[src/rtl/shift_scan_pkg.sv]
// Shared types and constants for the shift/scan sequencer and its "01" pattern detector.
package shift_scan_pkg;

  localparam int unsigned DEFAULT_WIDTH     = 10;
  localparam int unsigned MATCH_COUNT_WIDTH = 4;

  typedef enum logic [1:0] {
    ST_IDLE,
    ST_SHIFT,
    ST_DONE
  } scan_state_t;

  typedef enum logic [1:0] {
    DET_S0,
    DET_S1,
    DET_S2
  } det_state_t;

endpackage

[src/rtl/shift_scan_if.sv]
// Control/status bundle between the tick/start logic, the scan sequencer and the display logic.
interface shift_scan_if
  import shift_scan_pkg::*;
#(
  parameter int unsigned WIDTH = DEFAULT_WIDTH
);

  logic                         tick;
  logic                         start;
  logic                         abort;
  logic [WIDTH-1:0]             pattern;
  logic [WIDTH-1:0]             shift_data;
  logic                         serial_out;
  logic                         step;
  logic                         detect;
  logic [MATCH_COUNT_WIDTH-1:0] match_count;
  logic                         busy;
  logic                         done;

  modport master (
    output tick, start, abort, pattern,
    input  shift_data, serial_out, step, detect, match_count, busy, done
  );

  modport slave (
    input  tick, start, abort, pattern,
    output shift_data, serial_out, step, detect, match_count, busy, done
  );

endinterface

[src/rtl/pattern_detect_step.sv]
// Moore "01" detector (Smiling Snail) advanced only on enable; y marks S2, hit flags the S1->S2 step.
module pattern_detect_step
  import shift_scan_pkg::*;
(
  input  logic clock,
  input  logic reset,
  input  logic enable,
  input  logic clear,
  input  logic a,
  output logic y,
  output logic hit
);

  det_state_t state, state_next;

  always_ff @(posedge clock or posedge reset) begin
    if (reset) begin
      state <= DET_S0;
    end else begin
      state <= state_next;
    end
  end

  always_comb begin
    state_next = state;
    if (clear) begin
      state_next = DET_S0;
    end else if (enable) begin
      unique case (state)
        DET_S0:  state_next = a ? DET_S0 : DET_S1;
        DET_S1:  state_next = a ? DET_S2 : DET_S1;
        DET_S2:  state_next = a ? DET_S0 : DET_S1;
        default: state_next = DET_S0;
      endcase
    end
  end

  assign y   = (state == DET_S2);
  assign hit = enable & a & (state == DET_S1);

endmodule

[src/rtl/shift_scan_controller.sv]
// Captures a pattern on start and shifts it out LSB-first on tick, counting "01" hits.
// Optional macro SCAN_LOOP_EN: DONE re-captures the pattern and restarts the scan.
module shift_scan_controller
  import shift_scan_pkg::*;
#(
  parameter int unsigned WIDTH = DEFAULT_WIDTH
) (
  input logic         clock,
  input logic         reset,
  shift_scan_if.slave bus
);

  localparam int unsigned     CNT_W    = (WIDTH > 1) ? $clog2(WIDTH) : 1;
  localparam logic [CNT_W-1:0] LAST_BIT = CNT_W'(WIDTH - 1);

  scan_state_t                  state, state_next;
  logic [WIDTH-1:0]             shift_data;
  logic [CNT_W-1:0]             bit_cnt;
  logic [MATCH_COUNT_WIDTH-1:0] match_count;
  logic                         step;
  logic                         load;
  logic                         hit;
  logic                         detect;

  always_ff @(posedge clock or posedge reset) begin
    if (reset) begin
      state <= ST_IDLE;
    end else begin
      state <= state_next;
    end
  end

  always_comb begin
    state_next = state;
    load       = 1'b0;
    step       = 1'b0;
    unique case (state)
      ST_IDLE: begin
        if (bus.start) begin
          load       = 1'b1;
          state_next = ST_SHIFT;
        end
      end
      ST_SHIFT: begin
        // abort masks the tick so nothing shifts or counts in that cycle
        step = bus.tick & ~bus.abort;
        if (bus.abort) begin
          state_next = ST_IDLE;
        end else if (step && (bit_cnt == LAST_BIT)) begin
          state_next = ST_DONE;
        end
      end
      ST_DONE: begin
`ifdef SCAN_LOOP_EN
        load       = 1'b1;
        state_next = ST_SHIFT;
`else
        state_next = ST_IDLE;
`endif
      end
      default: state_next = ST_IDLE;
    endcase
  end

  always_ff @(posedge clock or posedge reset) begin
    if (reset) begin
      shift_data  <= '0;
      bit_cnt     <= '0;
      match_count <= '0;
    end else if (load) begin
      shift_data  <= bus.pattern;
      bit_cnt     <= '0;
      match_count <= '0;
    end else if (step) begin
      shift_data <= {1'b0, shift_data[WIDTH-1:1]};
      bit_cnt    <= bit_cnt + CNT_W'(1);
      if (hit) begin
        match_count <= match_count + MATCH_COUNT_WIDTH'(1);
      end
    end
  end

  pattern_detect_step u_detect (
    .clock  (clock),
    .reset  (reset),
    .enable (step),
    .clear  (load),
    .a      (shift_data[0]),
    .y      (detect),
    .hit    (hit)
  );

  assign bus.shift_data  = shift_data;
  assign bus.serial_out  = shift_data[0];
  assign bus.step        = step;
  assign bus.detect      = detect;
  assign bus.match_count = match_count;
  assign bus.busy        = (state == ST_SHIFT);
  assign bus.done        = (state == ST_DONE);

endmodule
[src/flat_wrapper.sv]
// flat-port wrapper written by rule: the top's interface ports become plain ports
module shift_scan_controller_flat import shift_scan_pkg::*;
#(
  parameter int unsigned WIDTH = DEFAULT_WIDTH
)
  (clock, reset, bus_tick, bus_start, bus_abort, bus_pattern, bus_shift_data, bus_serial_out, bus_step, bus_detect, bus_match_count, bus_busy, bus_done);
  shift_scan_if #(.WIDTH(WIDTH)) bus_i ();
  input logic clock;
  input logic reset;
  input wire logic [$bits(bus_i.tick)-1:0] bus_tick;
  input wire logic [$bits(bus_i.start)-1:0] bus_start;
  input wire logic [$bits(bus_i.abort)-1:0] bus_abort;
  input wire logic [$bits(bus_i.pattern)-1:0] bus_pattern;
  output wire logic [$bits(bus_i.shift_data)-1:0] bus_shift_data;
  output wire logic [$bits(bus_i.serial_out)-1:0] bus_serial_out;
  output wire logic [$bits(bus_i.step)-1:0] bus_step;
  output wire logic [$bits(bus_i.detect)-1:0] bus_detect;
  output wire logic [$bits(bus_i.match_count)-1:0] bus_match_count;
  output wire logic [$bits(bus_i.busy)-1:0] bus_busy;
  output wire logic [$bits(bus_i.done)-1:0] bus_done;
  assign bus_i.tick = bus_tick;
  assign bus_i.start = bus_start;
  assign bus_i.abort = bus_abort;
  assign bus_i.pattern = bus_pattern;
  assign bus_shift_data = bus_i.shift_data;
  assign bus_serial_out = bus_i.serial_out;
  assign bus_step = bus_i.step;
  assign bus_detect = bus_i.detect;
  assign bus_match_count = bus_i.match_count;
  assign bus_busy = bus_i.busy;
  assign bus_done = bus_i.done;
  shift_scan_controller #(.WIDTH(WIDTH)) u_core (.clock(clock), .reset(reset), .bus(bus_i));
endmodule
[config.mk]
export PLATFORM = asap7
export DESIGN_NAME = shift_scan_controller_flat
export DESIGN_NICKNAME = d
export VERILOG_FILES = /design/src/rtl/shift_scan_pkg.sv /design/src/rtl/shift_scan_if.sv /design/src/rtl/pattern_detect_step.sv /design/src/rtl/shift_scan_controller.sv /design/src/flat_wrapper.sv
export SDC_FILE = /design/constraint.sdc
export NUM_CORES = 1
export LEC_CHECK = 0
export BUFFER_PORTS_ARGS = -buffer_cell BUFx2_ASAP7_75t_R
export CAP_MARGIN = 15
export CORE_ASPECT_RATIO = 1.75
export CORE_MARGIN = 1
export CORE_UTILIZATION = 33
export CORNER = BC
export DETAILED_ROUTE_END_ITERATION = 7
export PLACE_DENSITY_LB_ADDON = 0.15
export RECOVER_POWER = 100
export SYNTH_ARGS = -nofsm -noshare
export SYNTH_HDL_FRONTEND = slang
export SYNTH_HIERARCHICAL = 1
export SYNTH_MINIMUM_KEEP_SIZE = 0
export SYNTH_SLANG_ARGS = --single-unit
[constraint.sdc]
# times in ps, capacitances in fF
create_clock -name clock -period 320 [get_ports clock]
set_input_delay 64 -clock clock [delete_from_list [all_inputs] [get_ports clock]]
set_output_delay 64 -clock clock [all_outputs]
set_load 5 [all_outputs]
==> results of run 1 <==
-- how the worst min path moves through the flow --
stage          slack [ps]                   endpoint  depth (start not counted)
2_1_floorplan          48  u_core/bus.match_count[3]                          2
3_3_place_gp           50          u_core/bit_cnt[3]                          2
3_5_place_dp           51          u_core/bit_cnt[3]                          2
4_1_cts                23   u_core/u_detect/state[1]                          2
5_1_grt                22   u_core/u_detect/state[1]                          2
6_report               23   u_core/u_detect/state[1]                          2
-- cell usage in the layout, fill, tap and decap left out, drive strengths merged --
master	instances
AND4	1
AOI21	1
AO21	5
OR3	7
OAI21	3
OA211	5
DFFASRHQN	22
BUF	38
AO221	9
AOI211	1
AND3	13
AND5	1
NOR2	5
AND2	2
TIEHI	22
INV	30
OA21	4
OR4	3
-- final cells by class --
| cell class | count | area share |
|---|---|---|
| clock buffers | 3 | 0.01000 |
| flip-flops and latches | 22 | 0.3813 |
| tie cells | 22 | 0.04400 |
| repair buffers | 35 | 0.1167 |
| clock inverters | 1 | 0.003333 |
| inverters | 29 | 0.06000 |
| well taps | 68 | 0.09067 |
| multi-input cells | 60 | 0.2940 |
-- flip-flops by register name (all words and copies together) (netlist names) --
signal / count
u_core/bus.shift_data: 10
u_core/bit_cnt: 4
u_core/bus.match_count: 4
u_core/state: 2
u_core/u_detect/state: 2
-- cell usage after synthesis --
cell type	instances
AO221x2	8
BUFx2	1
OA21x2	4
OR4x2	1
BUFx4f	2
BUFx6f	1
OR3x2	1
AND3x1	13
TIEHIx1	2
AND5x1	1
INVx3	1
AOI21x1	1
OR3x1	6
AOI211x1	1
OR4x1	2
OA211x2	5
BUFx3	2
AND4x2	1
AO21x1	4
NOR2x1	5
INVx2	3
INVx1	25
AO21x2	1
DFFASRHQNx1	22
AO221x1	1
OAI21x1	3
AND2x2	2
-- power by group through the flow --
stage               Sequential, mW  Combinational [mW]  Clock [mW]
floorplan                    0.105              0.0846           0
CTS                          0.103               0.108      0.0493
detailed placement           0.106               0.107           0
global route                 0.104               0.111      0.0525
global placement             0.106               0.106           0
finish                       0.103               0.106      0.0482
-- per-layer routing --
metal,up-vias,track usage
M6,0,0
M3,84,0.1151
M4,25,0.01652
M5,0,0.01889
M1,486,-
M2,685,0.1130
M7,-,0
-- metrics by stage --
stage	worst slack, ps	std cells	hold slack [ps]	total power [mW]	utilization
6_report	55.00	240	23.31	0.2575	0.4456
5_1_grt	48.08	240	21.64	0.2680	0.4456
4_1_cts	62.56	240	22.72	0.2603	0.4471
3_5_place_dp	78.40	236	50.71	0.2131	0.4412
3_3_place_gp	81.96	236	50.36	0.2119	0.4412
2_1_floorplan	62.59	139	48.31	0.1893	-
-- kinds of logic after synthesis --
group / after synthesis / synth area share
AO/OA/AOI/OAI: 28 / 0.2087
buffers and inverters: 35 / 0.1169
flip-flops: 22 / 0.4952
other: 2 / 0.005195
AND/OR/NAND/NOR: 32 / 0.1740
==> results.md, run 1 <==
* Min Tclk post-route at 265.0 ps
* Crit-path cells: INVx3 > OR4x2 > INVx1 > BUFx2 > BUFx2
* Worst r2r src: u_core/state[0]
* Nature of the critical path endpoint: output pin
* Io pins at 34
* Fillers at 268
* Die W at 7.400 um
* Wire per inst at 1.458 um
* TritonCTS clock tree: built
* Final Routed Wirelength at 350 um
* DR pass1 iterations at 2
* CP required at 256 ps
* CP dominant cell by count: BUFx2
* Setup crit end: bus_step
* Cell area after synthesis at 16.84 um^2
* Final Cycle Share at 0.8281
* DIE AREA at 84.73 um^2
* Count of input and output buffers at 33
* GRT overflow at 0
* Hold Violations, Final at 0
* Die Ht at 11.45 um
* Area contributors post-synth: DFFASRHQNx1 50%, AO221x2 7.6%, AND3x1 6.8%, INVx1 6.5%, OA211x2 3.5%
* Net Sw Frac at 0.4082
* Worst-margin pin slew at 126.3 ps
* Synth cell types at 27
* Multi-input logic area at 6.430 um^2
* Fraction of layout cells with a size suffix above 1 at 0.3663
* Max Buffers Root-to-Sink at 2
* CP max-delay cell: DFFASRHQNx1
* Worst Hold Class: primary input to asynchronous set/reset pin
* M2 WL at 117 um
* Crit start category: register
* Max-slew violation count at 0
* Final setup TNS at 0 ps
* # rows at 34
* Sw Pwr at 0.1051 mW
* CP max FO at 15
* Clock Sink Count at 22
* First-pass GRT wire length at 596 um
* Clock group share of total power at 0.187
* Register area share after synthesis at 0.4952
* TritonCTS Buffers at 3
* Share of the synthesized area in the top cell type at 0.4952
* Synth-to-layout area growth at 29.87%
* Clk slew on worst S/H paths at 30 ps
* R2R cell count at 4
* Synth warn at 34
* Setup violations, final at 0
* Clk Latency, worst-skew pair at 36 ps
* GPL Wtd Cong at 0.4862
* M3 wire len at 185 um
* NumNets Final at 188
* Via density at 5.333
* Critical register-to-register path endpoint: u_core/bus.shift_data[2]
* Core area at 49.08 um^2
* Synth area leader: DFFASRHQNx1
* Critical path's top delay family: buffers and inverters
* Vias in the first global route at 1318
* RSZ-0062 raised after global routing: no
* Setup Skew at 3.840 ps
* CP max stage delay at 57 ps
* Largest net degree at the start of global routing at 23
* P_int at 0.1524 mW
* Comb pwr share at 0.412
* Yosys reg bits at 22
* Worst EP arrival at 201 ps
* Starting Density at 0.3431
* Final ANT Viol Nets at 0
* CP startpoint: u_core/state[1]
* Post_cts resized at 0
* WL M4 at 32 um
* Leakage dissipation at 8.968 nW
* Syn Area/Cell at 0.1415 um^2
* First DRT Iteration DRCs at 33
* CTS H-tree lvls at 1
* CTS root buffer: BUFx2
* R2R Setup Slk at 93 ps
* VDD IR max at 0.004000 V
* DR top layer: M5
* Total Routing Usage GR at 0.05437
* PwrDens at 11770 nW/um^2
* DRC violations left at 0
* WS Path Type: register to output pin
* Max-cap viol count at 0
* Hold-fix buffers, CTS at 0
* # diodes at 0
* WP buf/inv at 4
* Seq pwr share at 0.400
* Post-Synthesis Cells at 119
* Post-DP Area at 21.65 um^2
* Fmax at 3774 MHz
* Setup bufs post-CTS at 0
* Seq. cell area at 8.340 um^2
* Status: complete, no violations
* CP Depth at 5
* Relative slew slack at 0.6052
* Post-route cell area at 21.87 um^2
* Post-DP HPWL at 267.8 um
* Total number of vias at 1280
Power figures use the tool's default switching activity.
==> inputs of run 2 (changes only) <==
==> constraint.sdc (replaced) <==
# times in ps, capacitances in fF
create_clock -name clock -period 250 [get_ports clock]
set_input_delay 50 -clock clock [delete_from_list [all_inputs] [get_ports clock]]
set_output_delay 50 -clock clock [all_outputs]
set_load 5 [all_outputs]
==> run 2 against run 1 <==
Final area rose by 0.47%. Sequential power rose by 28%. Sequential share of layout area down 0.18 points. Largest power group unchanged.
==> results.md, run 2 (same netlist as run 1, synthesis figures left out) <==
* Die W at 7.400 um
* DIE AREA at 84.73 um^2
* First DRT Iteration DRCs at 24
* Relative slew slack at 0.6087
* Wire per inst at 1.432 um
* Io pins at 34
* Clk slew on worst S/H paths at 30 ps
* DRC violations left at 0
* Nature of the critical path endpoint: output pin
* Fraction of layout cells with a size suffix above 1 at 0.3699
* Via density at 5.278
* Final Routed Wirelength at 345 um
* Post_cts resized at 0
* Largest Register: u_core/bus.shift_data
* Final Cycle Share at 0.9472
* Post-DP HPWL at 261.9 um
* TritonCTS clock tree: built
* Hold Violations, Final at 0
* # diodes at 0
* Most common cell after layout, fill and taps aside: BUFx2
* Max-slew violation count at 0
* Synth-to-layout area growth at 30.48%
* Largest net degree at the start of global routing at 23
* Final ANT Viol Nets at 0
* Status: complete, no violations
* Fillers at 268
* Seq. cell area at 8.340 um^2
* CTS root buffer: BUFx2
* Setup violations, final at 0
* TritonCTS Buffers at 3
* GR peak layer: M2
* Most frequent cells in the layout: 37 x BUFx2, 27 x INVx1, 22 x DFFASRHQNx1, 22 x TIEHIx1, 13 x AND3x1
* Hold slack at 9.147 ps
* VDD IR max at 0.006765 V
* Multi-input logic area at 6.430 um^2
* Worst-margin pin slew at 125.2 ps
* Total number of vias at 1272
* Starting Density at 0.3431
* Clk Latency, worst-skew pair at 36 ps
* Fin util at 0.4477
* Total Routing Usage GR at 0.05198
* # rows at 34
* NumNets Final at 189
* Fmax at 4223 MHz
* M3 Use GR at 0.1021
* Core area at 49.08 um^2
* GRT overflow at 0
* Vias in the first global route at 1246
* Die Ht at 11.45 um
* PwrDens at 15010 nW/um^2
* First-pass GRT wire length at 567 um
* DR pass1 iterations at 2
* RSZ-0062 raised after global routing: no
* Count of input and output buffers at 33
* CTS H-tree lvls at 1
* Max-cap viol count at 0
* Min Tclk post-route at 236.8 ps
* Worst EP arrival at 187 ps
* Clock Sink Count at 22
* CP max FO at 15
* Post-route insts no fill at 241
* Setup Skew at 3.675 ps
* Worst Hold Class: primary input to asynchronous set/reset pin
* Cells after DPL at 236
* Crit start category: register
* CP required at 200 ps
* GR Layer Usage M4 at 0.01704
* Final Total Pwr at 0.3298 mW
* Max Buffers Root-to-Sink at 2
* GPL Wtd Cong at 0.4886
* Largest register FFs at 10
* Final setup TNS at 0 ps
* GR Util M2 at 0.1096
* Leakage dissipation at 9.153 nW
* WS Path Type: register to output pin
* Largest registers: u_core/bus.shift_data (10), u_core/bit_cnt (4), u_core/bus.match_count (4)
## run 2: final cells by class
class                      count  share of cell area
sequential                    22              0.3796
clock inverter                 1            0.003318
inverter                      29             0.05972
multi-input combinational     60              0.2926
clock buffer                   3            0.009954
tap                           68             0.09025
timing repair buffer          36              0.1208
tie                           22             0.04380
## run 2: per-stage QoR
stage,worst slack [ps],area (um^2)
finish,13.19,21.97
floorplan,6.585,17.71
global route,6.912,21.97
CTS,6.489,21.94
global placement,26.43,21.65
detailed placement,23.49,21.65
## run 2: worst paths after layout
| path | end | slack, ps | depth (start not counted) | from |
|---|---|---|---|---|
| setup / recovery | bus_step | 13 | 5 | u_core/state[1] |
| hold / removal | u_core/u_detect/state[1] | 9 | 2 | reset |
| setup reg to reg | u_core/bus.shift_data[2] | 25 | 4 | u_core/state[0] |
| hold reg to reg | u_core/bus.shift_data[8] | 52 | 2 | u_core/bus.shift_data[9] |
| max in group asynchronous | u_core/state[1] | 186 | 2 | reset |
| min in group clock | u_core/bus.shift_data[9] | 23 | 2 | bus_pattern[9] |
## run 2: worst max-delay path, stage by stage, from the launching register on
cell         delay, ps
DFFASRHQNx1         52
INVx3                9
OR4x2               29
INVx1                9
BUFx3               23
BUFx2               24
## run 2: metal layers
layer	vias up	part of all wire	wire length (um)
M1	488	-	-
M2	690	0.35	120
M3	71	0.50	172
M4	23	0.087	30
M5	0	0.064	22
M6	0	0	0
M7	-	0	0
## run 2: where the power goes
| group | switching [mW] | leakage [nW] | internal [mW] |
|---|---|---|---|
| combinational | 0.0807 | 6.60 | 0.0551 |
| clock | 0.0433 | 0.179 | 0.0187 |
| sequential | 0.0106 | 2.37 | 0.121 |
## run 2: what timing repair did
action / in CTS / in global routing
hold buffers: 0 / 0
endpoints found under the setup margin: 0 / 1
setup buffers: 0 / 1
==> inputs of run 3 (changes only) <==
--- a/config.mk
+++ b/config.mk
@@ -13,9 +13,9 @@
 export CORNER = BC
 export DETAILED_ROUTE_END_ITERATION = 7
 export PLACE_DENSITY_LB_ADDON = 0.15
-export RECOVER_POWER = 100
 export SYNTH_ARGS = -nofsm -noshare
 export SYNTH_HDL_FRONTEND = slang
 export SYNTH_HIERARCHICAL = 1
 export SYNTH_MINIMUM_KEEP_SIZE = 0
 export SYNTH_SLANG_ARGS = --single-unit
+export TNS_END_PERCENT = 100
==> run 3 against run 2 <==
Clock power is essentially flat. Sequential power hardly changed. Sequential cell count is the same. Final area increased by 0.27%. Critical endpoint unchanged. Global-route usage unchanged. Register-to-register slack better by 8 ps. Worst setup slack worse by 1.0 ps. Critical path type unchanged. First-iteration DRC count stayed put. Worst hold slack is the same. Combinational power about the same.
==> results.md, run 3 (same netlist as run 1, synthesis figures left out) <==
* Status: complete, no violations
* Total number of vias at 1272
* DIE AREA at 84.73 um^2
* Clk slew on worst S/H paths at 30 ps
* First DRT Iteration DRCs at 24
* Max-slew violation count at 0
* Nature of the critical path endpoint: output pin
* NumNets Final at 189
* Fillers at 267
* CP required at 200 ps
* Final Cycle Share at 0.9513
* Total Routing Usage GR at 0.05198
* Post-DP HPWL at 261.9 um
* Crit start category: register
* GRT overflow at 0
* Final setup margin at 12.18 ps
* Die W at 7.400 um
* M2 WL at 120 um
* Hold Violations, Final at 0
* Final Routed Wirelength at 345 um
* Setup violations, final at 0
* Max-cap viol count at 0
* Post_cts resized at 0
* Fmax at 4205 MHz
* RSZ-0062 raised after global routing: no
* Post-route insts no fill at 241
* M3 wire len at 172 um
* Starting Density at 0.3431
* Worst EP arrival at 188 ps
* Fraction of layout cells with a size suffix above 1 at 0.3873
* Most frequent cells in the layout: 36 x BUFx2, 25 x INVx1, 22 x DFFASRHQNx1, 22 x TIEHIx1, 13 x AND3x1
* CTS H-tree lvls at 1
* # rows at 34
* CTS root buffer: BUFx2
* WP buf/inv at 3
* Vias in the first global route at 1246
* Leakage dissipation at 9.263 nW
* Final ANT Viol Nets at 0
* R2R Setup Slk at 34 ps
* Count of input and output buffers at 33
* Clock Sink Count at 22
* Via density at 5.278
* WL M4 at 30 um
* First-pass GRT wire length at 567 um
* Largest net degree at the start of global routing at 23
* Final Total Pwr at 0.3305 mW
* Hold slack at 9.147 ps
* VDD IR max at 0.006765 V
* PwrDens at 15000 nW/um^2
* Largest register FFs at 10
* # diodes at 0
* Most common cell after layout, fill and taps aside: BUFx2
* Clk Latency, worst-skew pair at 36 ps
* Relative slew slack at 0.6087
* Die Ht at 11.45 um
* R2R cell count at 7
* CP max FO at 15
* CP max-delay cell: DFFASRHQNx1
* Critical path's top delay family: buffers and inverters
* Core area at 49.08 um^2
* Synth-to-layout area growth at 30.82%
* WS Path Type: register to output pin
* TritonCTS Buffers at 3
* Wire per inst at 1.432 um
* Max Buffers Root-to-Sink at 2
* Crit-path cells: OR4x2 > INVx1 > BUFx3 > BUFx2
* Largest registers: u_core/bus.shift_data (10), u_core/bit_cnt (4), u_core/bus.match_count (4)
* DRC violations left at 0
* Final setup TNS at 0 ps
* Min Tclk post-route at 237.8 ps
* Cells after DPL at 236
* Worst-margin pin slew at 125.2 ps
* Setup Skew at 3.675 ps
* CP max stage delay at 56 ps
* Worst r2r src: u_core/state[0]
* Worst Hold Class: primary input to asynchronous set/reset pin
* TritonCTS clock tree: built
* DR pass1 iterations at 2
* Io pins at 34
* Largest Register: u_core/bus.shift_data
* Pre-CTS worst setup slack at 23.49 ps
* Critical register-to-register path endpoint: u_core/bus.match_count[3]
* GPL Wtd Cong at 0.4886
==> run 3: cell types whose count changed in the layout (fill, tap and decap cells not counted) <==
cell	previous run	this run
INVx1	27	25
OR3x2	0	1
OR3x1	7	6
INVx2	1	3
BUFx2	37	36
BUFx3	2	3
==> run 3: timing repair <==
item                       CTS  global route
hold buffers                 0             0
setup endpoints to repair    0             1
setup buffers                0             1
==> run 3: final cells by class <==
cell class | count | area [um^2] | share of cell area
Clock inverter | 1 | 0.07290 | 0.003309
Sequential cell | 22 | 8.340 | 0.3786
Clock buffer | 3 | 0.2187 | 0.009927
Multi-Input combinational cell | 60 | 6.444 | 0.2925
Tap cell | 68 | 1.983 | 0.09001
Inverter | 29 | 1.341 | 0.06089
Tie cell | 22 | 0.9623 | 0.04368
Timing Repair Buffer | 36 | 2.668 | 0.1211
==> run 3: power by group <==
group	switching (mW)	total, mW	leakage, nW	internal [mW]
clock network	0.0433	0.0620	0.179	0.0187
logic	0.0808	0.136	6.71	0.0554
registers	0.0108	0.132	2.37	0.121
==> run 3: metal layers <==
layer	part of all wire	GRT usage
M7	0	0
M3	0.50	0.1021
M5	0.064	0.02597
M6	0	0
M2	0.35	0.1096
M4	0.087	0.01704
==> run 3: worst max-delay path by stage <==
stage / startpoint / endpoint / slack [ps] / cells after the start
2_1_floorplan: bus_tick / u_core/bus.match_count[3] / 7 / 9
3_3_place_gp: bus_tick / u_core/bus.match_count[3] / 26 / 9
3_5_place_dp: bus_tick / u_core/bus.match_count[3] / 23 / 9
4_1_cts: u_core/state[1] / bus_step / 6 / 5
5_1_grt: u_core/state[0] / bus_step / 6 / 4
6_report: u_core/state[0] / bus_step / 12 / 4
==> run 3: metrics by stage <==
stage                     cell area, um^2  utilization
final                               22.03       0.4489
after global routing                22.03       0.4489
after CTS                           21.94       0.4471
after detailed placement            21.65       0.4412
after global placement              21.65       0.4412
after floorplan                     17.71            -
